## config.mk

```make
export PLATFORM = ihp-sg13g2
export DESIGN_NAME = dqs_dly_scan
export DESIGN_NICKNAME = d
export VERILOG_FILES = /design/src/rtl/dqs_dly_scan.sv
export SDC_FILE = /design/constraint.sdc
export NUM_CORES = 1
export LEC_CHECK = 0
export ABC_AREA = 0
export BUFFER_PORTS_ARGS = -buffer_cell sg13g2_buf_4
export CAP_MARGIN = 0
export CORE_UTILIZATION = 39
export CTS_BUF_LIST = sg13g2_buf_16
export CTS_CLUSTER_DIAMETER = 100
export DETAILED_ROUTE_END_ITERATION = 6
export PLACE_DENSITY_LB_ADDON = 0.15
export SYNTH_ARGS = -nofsm -noshare
export SYNTH_HDL_FRONTEND = slang
export SYNTH_SLANG_ARGS = --single-unit
```

## constraint.sdc

```tcl
create_clock -name clk -period 4.1 [get_ports clk]
set_input_delay 0 -clock clk [delete_from_list [all_inputs] [get_ports clk]]
set_output_delay 0 -clock clk [all_outputs]
set_load 0.01 [all_outputs]
```

## src/rtl/dqs_dly_scan.sv

```systemverilog
// DQS delay calibration sequencer: sweeps delay taps, majority-votes the received
// strobe at each tap, locates rise/fall edges and programs the center tap.
module dqs_dly_scan #(
  parameter int          SETTLE_CYCLES = 16,
  parameter int          SAMPLE_LOG2   = 4,
  parameter logic [7:0]  DLY_FIRST     = 8'h00,
  parameter logic [7:0]  DLY_LAST      = 8'hff
) (
  input  logic       clk,
  input  logic       rst,
  input  logic       start,
  input  logic       dly_ready,
  input  logic       dqs_received,
  output logic [7:0] dly_data,
  output logic       ld,
  output logic       set,
  output logic       busy,
  output logic       done,
  output logic       found,
  output logic [7:0] edge_rise,
  output logic [7:0] edge_fall,
  output logic [7:0] center
);

  // state     | meaning
  // IDLE      | waiting for start, results held
  // WAIT_RDY  | waiting for the delay controller to report ready
  // LOAD      | ld high, dly_data = current tap
  // APPLY     | set high
  // SETTLE    | letting the delay line settle
  // SAMPLE    | accumulating dqs_received into the ones counter
  // EVAL      | classify tap, record edges, pick next tap or finish
  // FIN_LOAD  | ld high, dly_data = center
  // FIN_APPLY | set high for the center tap
  // DONE      | one-cycle completion pulse
  typedef enum logic [3:0] {
    S_IDLE, S_WAIT_RDY, S_LOAD, S_APPLY, S_SETTLE,
    S_SAMPLE, S_EVAL, S_FIN_LOAD, S_FIN_APPLY, S_DONE
  } state_t;

  localparam int             NSAMP     = 1 << SAMPLE_LOG2;
  localparam int             OW        = SAMPLE_LOG2 + 1;
  localparam logic [OW-1:0]  HALF      = OW'(NSAMP / 2);
  localparam logic [7:0]     SETTLE_LD = 8'(SETTLE_CYCLES - 1);
  localparam logic [7:0]     SAMPLE_LD = 8'(NSAMP - 1);

  state_t          state_q, state_d;
  logic [7:0]      tap_q, tap_d;
  logic [7:0]      cnt_q, cnt_d;
  logic [OW-1:0]   ones_q, ones_d;
  logic            seen_low_q, seen_low_d;
  logic            rise_seen_q, rise_seen_d;
  logic            fall_seen_q, fall_seen_d;
  logic [7:0]      edge_rise_q, edge_rise_d;
  logic [7:0]      edge_fall_q, edge_fall_d;
  logic [7:0]      center_q, center_d;
  logic            found_q, found_d;
  logic [7:0]      dly_data_q, dly_data_d;
  logic            tap_high;
  logic            fall_now;

  always_ff @(posedge clk or posedge rst) begin
    if (rst) begin
      state_q     <= S_IDLE;
      tap_q       <= '0;
      cnt_q       <= '0;
      ones_q      <= '0;
      seen_low_q  <= 1'b0;
      rise_seen_q <= 1'b0;
      fall_seen_q <= 1'b0;
      edge_rise_q <= '0;
      edge_fall_q <= '0;
      center_q    <= '0;
      found_q     <= 1'b0;
      dly_data_q  <= '0;
    end else begin
      state_q     <= state_d;
      tap_q       <= tap_d;
      cnt_q       <= cnt_d;
      ones_q      <= ones_d;
      seen_low_q  <= seen_low_d;
      rise_seen_q <= rise_seen_d;
      fall_seen_q <= fall_seen_d;
      edge_rise_q <= edge_rise_d;
      edge_fall_q <= edge_fall_d;
      center_q    <= center_d;
      found_q     <= found_d;
      dly_data_q  <= dly_data_d;
    end
  end

  always_comb begin
    state_d     = state_q;
    tap_d       = tap_q;
    cnt_d       = cnt_q;
    ones_d      = ones_q;
    seen_low_d  = seen_low_q;
    rise_seen_d = rise_seen_q;
    fall_seen_d = fall_seen_q;
    edge_rise_d = edge_rise_q;
    edge_fall_d = edge_fall_q;
    center_d    = center_q;
    found_d     = found_q;
    dly_data_d  = dly_data_q;
    tap_high    = 1'b0;
    fall_now    = 1'b0;
    ld          = 1'b0;
    set         = 1'b0;
    busy        = (state_q != S_IDLE) && (state_q != S_DONE);
    done        = (state_q == S_DONE);

    unique case (state_q)
      S_IDLE: begin
        if (start) begin
          tap_d       = DLY_FIRST;
          seen_low_d  = 1'b0;
          rise_seen_d = 1'b0;
          fall_seen_d = 1'b0;
          edge_rise_d = '0;
          edge_fall_d = '0;
          center_d    = '0;
          found_d     = 1'b0;
          // Ready already: WAIT_RDY takes zero cycles so ld lands right after start.
          if (dly_ready) begin
            dly_data_d = DLY_FIRST;
            state_d    = S_LOAD;
          end else begin
            state_d    = S_WAIT_RDY;
          end
        end
      end
      S_WAIT_RDY: begin
        if (dly_ready) begin
          dly_data_d = tap_q;
          state_d    = S_LOAD;
        end
      end
      S_LOAD: begin
        ld      = 1'b1;
        state_d = S_APPLY;
      end
      S_APPLY: begin
        set     = 1'b1;
        cnt_d   = SETTLE_LD;
        state_d = S_SETTLE;
      end
      S_SETTLE: begin
        if (cnt_q == 8'd0) begin
          cnt_d   = SAMPLE_LD;
          ones_d  = '0;
          state_d = S_SAMPLE;
        end else begin
          cnt_d = cnt_q - 8'd1;
        end
      end
      S_SAMPLE: begin
        ones_d = ones_q + OW'(dqs_received);
        if (cnt_q == 8'd0) begin
          state_d = S_EVAL;
        end else begin
          cnt_d = cnt_q - 8'd1;
        end
      end
      S_EVAL: begin
        tap_high = (ones_q > HALF);
        if (!tap_high) begin
          seen_low_d = 1'b1;
        end
        if (tap_high && seen_low_q && !rise_seen_q) begin
          rise_seen_d = 1'b1;
          edge_rise_d = tap_q;
        end
        if (!tap_high && rise_seen_q && !fall_seen_q) begin
          fall_seen_d = 1'b1;
          edge_fall_d = tap_q;
          fall_now    = 1'b1;
        end
        // A recorded fall always implies a recorded rise, so fall_now means both edges.
        if (fall_now || (tap_q == DLY_LAST)) begin
          found_d    = fall_now;
          center_d   = fall_now ? 8'((9'(edge_rise_d) + 9'(edge_fall_d)) >> 1) : DLY_FIRST;
          dly_data_d = center_d;
          state_d    = S_FIN_LOAD;
        end else begin
          tap_d      = tap_q + 8'd1;
          dly_data_d = tap_q + 8'd1;
          state_d    = S_LOAD;
        end
      end
      S_FIN_LOAD: begin
        ld      = 1'b1;
        state_d = S_FIN_APPLY;
      end
      S_FIN_APPLY: begin
        set     = 1'b1;
        state_d = S_DONE;
      end
      S_DONE: begin
        state_d = S_IDLE;
      end
      default: begin
        state_d = S_IDLE;
      end
    endcase
  end

  assign dly_data  = dly_data_q;
  assign found     = found_q;
  assign edge_rise = edge_rise_q;
  assign edge_fall = edge_fall_q;
  assign center    = center_q;

endmodule

```

==> results.py, run 1 <==
metrics = {
    "status": {
        "status": "complete, but fails checks",
        "violations": "fanout limit",
    },
    "place": {
        "hpwl_um": 12000,
        "port_buffers": 41,
        "placed_cells": 557,
        "dp_slack_ns": 1.81,
        "gp_congestion": 0.479,
    },
    "min_path": {
        "min_path_type": "in2reg",
    },
    "sta": {
        "skew_ns": 0.00520,
        "fmax_ghz": 0.431,
        "tightestPinTransition_ns": 0.400,
        "relSlewSlack_pct": 84.1,
        "layout_min_cycle_time_ns": 2.32,
        "drv_fanout": 1,
        "hold_ws_ns": 0.0742,
        "fin_crit_sh_pct": 56.7,
        "drv_slew": 0,
        "tns_ns": 0,
        "final-setup-viol-count": 0,
        "rsz0062_at_grt": "false",
        "hold_viol": 0,
        "fin_ws_ns": 1.78,
    },
    "logic_synthesis": {
        "synthSimpleGateAreaFrac_pct": 25.8,
        "yosys_warnings": 1,
        "yosysTopAreaCellShare_pct": 39.9,
        "synth.distinct_cells": 34,
        "synth_area_leader_cell": "dfrbpq_1",
        "netlist_instances": 523,
        "avgSynthCellArea_um2": 14.3,
        "syn_nets": 528,
        "synth.area.top_cells": "dfrbpq_1 (40%), o21ai_1 (8.8%), nand3_1 (4.2%)",
        "synth_compound_area_share_pct": 20.4,
        "ys_dominant_reg_cell": "dfrbpq_1",
        "ys_top_cells_by_count": "o21ai_1 (73), dfrbpq_1 (61), inv_1 (43)",
        "synth_most_common_cell": "o21ai_1",
        "synth_comb_area_leader": "simple AND/OR/NAND/NOR gates",
        "ys_seq_area_share_pct": 39.9,
        "synth-xor-area-share_pct": 2.91,
        "yosys_register_bits": 61,
        "netlist_area_mm2": 0.00749,
        "synthMuxAreaShare_pct": 1.21,
    },
    "die": {
        "coreArea_mm2": 0.0188,
        "dieArea_mm2": 0.0301,
        "nWellTaps": 0,
        "start_util_pct": 39.8,
        "die_w_um": 174,
        "die-height_um": 174,
        "pin_count": 42,
        "rows": 36,
    },
    "detailed_routing": {
        "metal3_length_um": 6570,
        "drc": 0,
        "first_pass_iters": 4,
        "drt_wl_total_um": 15400,
        "drt_iter0_drc": 184,
        "metal2_length_um": 8290,
        "drtAntennaViolNets": 0,
        "vias_per_cell": 6.66,
        "num_vias": 3845,
        "wire_per_inst_um": 26.7,
        "metal4_length_um": 544,
    },
    "power_and_ir_drop": {
        "totalPowerFinal_mw": 2.52,
        "powerDensity_mw_per_mm2": 291,
        "peakVddDrop_mv": 5.66,
        "p_leak_nw": 686,
    },
    "clocking": {
        "numCtsBuffers": 17,
        "cts_resized": 0,
        "cts_tree": "built",
        "clk_latency_ns": 0.21,
        "ctsHoldBuffers": 0,
        "clock_path_buffers": 2,
        "clock-sinks": 61,
        "htreeDepth": 4,
        "postCtsSetupRepairBufs": 0,
        "root_buffer": "buf_16",
        "clkTransAtPathRegs_ns": 0.02,
    },
    "setup_path": {
        "required_ns": 4.19,
        "crit_path_cell_trace": "nor2_1, o21ai_1, buf_1, buf_1, nand3_1, a22oi_1, nor3_1, a21o_1, nor4_2, nor4_2, xnor2_1, o21ai_1",
        "max_stage_delay_ns": 0.24,
        "cp.arrival_ns": 2.41,
        "crit_fanout": 8,
        "crit_path_end_kind": "flop",
        "cp_slowest_cell": "dfrbpq_1",
        "critPathLaunchType": "flop",
        "crit_type": "reg2reg",
    },
    "final_layout": {
        "synthToLayoutAreaGrowth_pct": 15.6,
        "drive_above_1_share_pct": 12.7,
        "final_cells": 577,
        "antenna_cells": 0,
        "num-fill-cells": 1144,
        "fin_nets": 581,
    },
    "grt": {
        "overflow": 0,
        "grtUsageTotal_pct": 7.06,
        "grt_pass1_wl_um": 24900,
        "antenna_found_initial": 0,
        "grt_max_degree": 17,
        "grt_pass1_vias": 3831,
    },
    "run": {
        "drv_cap": 0,
    },
}
[cells by family after synthesis]
group                  count (synthesis)
buffers and inverters                 90
flip-flops                            61
AO/OA/AOI/OAI                        150
AND/OR/NAND/NOR                      202
multiplexers                           5
XOR/XNOR                              15
[worst paths after layout]
path                           start      endpoint  slack [ns]  depth (start not counted)
min in group asynchronous        rst      cnt_q[2]        0.13                          2
min reg2reg                 cnt_q[6]      cnt_q[6]        0.29                          2
min                        dly_ready    state_q[1]        0.07                          5
max                        ones_q[4]     center[6]        1.78                         12
max in group asynchronous        rst  edge_rise[6]        3.20                          5
max reg2reg                ones_q[4]     center[6]        1.78                         12
[routing by layer]
layer | part of all wire, % | GRT usage [%]
Metal4 | 3.5 | 0
Metal5 | 0 | 0
Metal2 | 54 | 18.6
Metal3 | 43 | 10.6
[power by group]
group	internal (mW)	switching (mW)
sequential	0.950	0.0683
clock	0.599	0.228
combinational	0.252	0.426
[worst max-delay path, delay by kind of cell (launching register included)]
family / cells / cell delay (ns)
simple gates: 5 / 0.74
compound gates: 4 / 0.67
buf+inv: 2 / 0.41
flops: 1 / 0.24
xor+xnor: 1 / 0.13
[sequential cells by signal, indices dropped and copies added, names as in the netlist]
| signal | cells |
|---|---|
| center | 8 |
| cnt_q | 8 |
| dly_data | 8 |
| edge_fall | 8 |
| edge_rise | 8 |
| fall_seen_q | 1 |
| found | 1 |
| ones_q | 5 |
| rise_seen_q | 1 |
| seen_low_q | 1 |
| state_q | 4 |
| tap_q | 8 |
[cells in the final DEF, fill, tap and decap left out, types with 8 or more instances in the layout]
master     n
a21o_1    16
a21oi_1   30
a221oi_1  13
a22oi_1   17
and2_1     8
buf_1     40
buf_16    17
buf_4     41
dfrbpq_1  61
inv_1     46
nand2_1   36
nand2b_1  11
nand3_1   35
nand4_1   13
nor2_1    35
nor2b_1    9
nor3_1    15
nor4_1     8
nor4_2    10
o21ai_1   73
xnor2_1    8
[cell type report]
cell class | instances | area, µm² | share of cell area [%]
Sequential cell | 61 | 2990 | 34.5
Inverter | 43 | 234 | 2.70
Timing Repair Buffer | 81 | 885 | 10.2
Clock inverter | 3 | 16.3 | 0.188
Clock buffer | 17 | 771 | 8.90
Multi-Input combinational cell | 372 | 3770 | 43.5
[metrics by stage]
| step | utilization, % | instance area, µm² |
|---|---|---|
| after floorplan | - | 7490 |
| after global placement | 41.9 | 7880 |
| after detailed placement | 41.9 | 7880 |
| after CTS | 46.1 | 8670 |
| after global routing | 46.1 | 8670 |
| final | 46.1 | 8670 |
Power figures use the tool's default switching activity.
==> run 2: changes to the inputs <==
==> constraint.sdc (replaced) <==
create_clock -name clk -period 2.2 [get_ports clk]
set_input_delay 0 -clock clk [delete_from_list [all_inputs] [get_ports clk]]
set_output_delay 0 -clock clk [all_outputs]
set_load 0.01 [all_outputs]
==> results.py, run 2 (synthesis results as in run 1) <==
metrics = {
    "detailed_routing": {
        "vias_per_cell": 6.63,
        "wire_per_inst_um": 26.4,
        "num_vias": 3999,
        "drt_wl_total_um": 15900,
        "first_pass_iters": 4,
        "drtAntennaViolNets": 0,
        "drc": 0,
        "drt_iter0_drc": 300,
    },
    "sta": {
        "drv_fanout": 1,
        "hold_viol": 0,
        "layout_min_cycle_time_ns": 2.09,
        "drv_slew": 0,
        "fmax_ghz": 0.479,
        "tightestPinTransition_ns": 0.410,
        "skew_ns": 0.00515,
        "final-setup-viol-count": 0,
        "relSlewSlack_pct": 83.7,
        "fin_crit_sh_pct": 94.9,
        "tns_ns": 0,
    },
    "clocking": {
        "root_buffer": "buf_16",
        "clk_latency_ns": 0.21,
        "numCtsBuffers": 17,
        "cts_tree": "built",
        "htreeDepth": 4,
        "clock-sinks": 61,
        "clkTransAtPathRegs_ns": 0.02,
        "clock_path_buffers": 2,
    },
    "grt": {
        "overflow": 0,
        "grtUsageTotal_pct": 7.34,
        "grt_pass1_vias": 3916,
        "grt_max_degree": 17,
        "antenna_found_initial": 0,
        "grt_pass1_wl_um": 25600,
    },
    "setup_path": {
        "crit_path_end_kind": "flop",
        "crit_type": "reg2reg",
        "critPathLaunchType": "flop",
        "cp.arrival_ns": 2.18,
        "crit_fanout": 7,
        "required_ns": 2.29,
    },
    "die": {
        "dieArea_mm2": 0.0301,
        "die_w_um": 174,
        "nWellTaps": 0,
        "start_util_pct": 39.8,
        "coreArea_mm2": 0.0188,
        "die-height_um": 174,
        "pin_count": 42,
        "rows": 36,
    },
    "run": {
        "drv_cap": 0,
    },
    "place": {
        "gp_congestion": 0.491,
        "hpwl_um": 12400,
        "dpl_cell_area_mm2": 0.00797,
        "placed_cells": 570,
        "port_buffers": 41,
    },
    "final_layout": {
        "antenna_cells": 0,
        "synthToLayoutAreaGrowth_pct": 18.6,
        "final_common_cell": "o21ai_1",
        "fin_area_mm2": 0.00889,
        "fin_nets": 607,
        "final_cell_mix": "o21ai_1 (73), dfrbpq_1 (61), buf_1 (60)",
        "final_cells": 603,
        "drive_above_1_share_pct": 13.6,
    },
    "power_and_ir_drop": {
        "peakVddDrop_mv": 8.47,
        "powerDensity_mw_per_mm2": 536,
        "p_leak_nw": 678,
    },
    "status": {
        "status": "complete, but fails checks",
        "violations": "fanout limit",
    },
    "min_path": {
        "min_path_type": "in2reg",
    },
}
run 2: cell count changes in the layout (fill, tap and decap cells not counted):
cell / before / now
nor2_2: 2 / 3
buf_2: 0 / 4
nand2_1: 36 / 35
nor2_1: 35 / 34
buf_4: 41 / 43
nor2b_2: 0 / 1
nor2b_1: 9 / 8
nand2_2: 0 / 1
buf_1: 40 / 60
run 2: worst paths after layout:
kind | slack (ns) | startpoint | end | cells past startpoint
hold reg to reg | 0.28 | center[2] | center[2] | 2
min in group asynchronous | 0.18 | rst | tap_q[2] | 2
setup reg to reg | 0.11 | ones_q[4] | dly_data[7] | 12
hold / removal | 0.07 | dly_ready | state_q[1] | 5
max in group asynchronous | 1.40 | rst | ones_q[4] | 5
setup / recovery | 0.11 | ones_q[4] | dly_data[7] | 12
run 2: through the flow:
step | util, % | power (mW) | hold slack [ns] | setup WS (ns)
finish | 47.2 | 4.76 | 0.0734 | 0.113
global route | 47.2 | 5.01 | 0.0825 | -0.0125
CTS | 46.7 | 4.75 | 0.0472 | 0.0208
detailed placement | 42.4 | 3.20 | 0.243 | 0.00812
global placement | 42.4 | 3.17 | 0.240 | 0.104
floorplan | - | 2.91 | 0.173 | 0.301
run 2: report_power, final:
| part | internal (mW) | total (mW) | switching (mW) |
|---|---|---|---|
| Clock | 1.12 | 1.53 | 0.418 |
| Combinational | 0.509 | 1.31 | 0.800 |
| Sequential | 1.77 | 1.91 | 0.145 |
| Total | 3.40 | 4.76 | 1.36 |
run 2: layout make-up:
cell class                 instances  area (µm²)
clock buffer                      17         771
clock inverter                     3        16.3
fill                            1116        9920
inverter                          43         234
multi-input combinational        372        3780
sequential                        61        2990
timing repair buffer             107        1100
run 2: timing repair:
action	4_1_cts	5_1_grt
hold buffers	0	0
setup buffers	2	11
gates cloned	0	0
gates resized for setup	0	5
pin swaps	1	9
endpoints found under the setup margin	2	7
run 2: layer usage:
layer	global-route usage [%]	wire length [µm]
Metal5	0	0
Metal4	0.119	875
Metal3	11.0	6850
Metal2	19.2	8200
run 2: worst max-delay path, cell delays in order (launching register included):
cell,delay (ns)
dfrbpq_1,0.23
or4_1,0.28
buf_2,0.14
and3_1,0.10
o21ai_1,0.04
nand4_1,0.18
nor4_2,0.26
nor4_2,0.14
nor4_2,0.21
buf_1,0.13
nor4_2,0.05
nor4_2,0.14
nor3_2,0.07
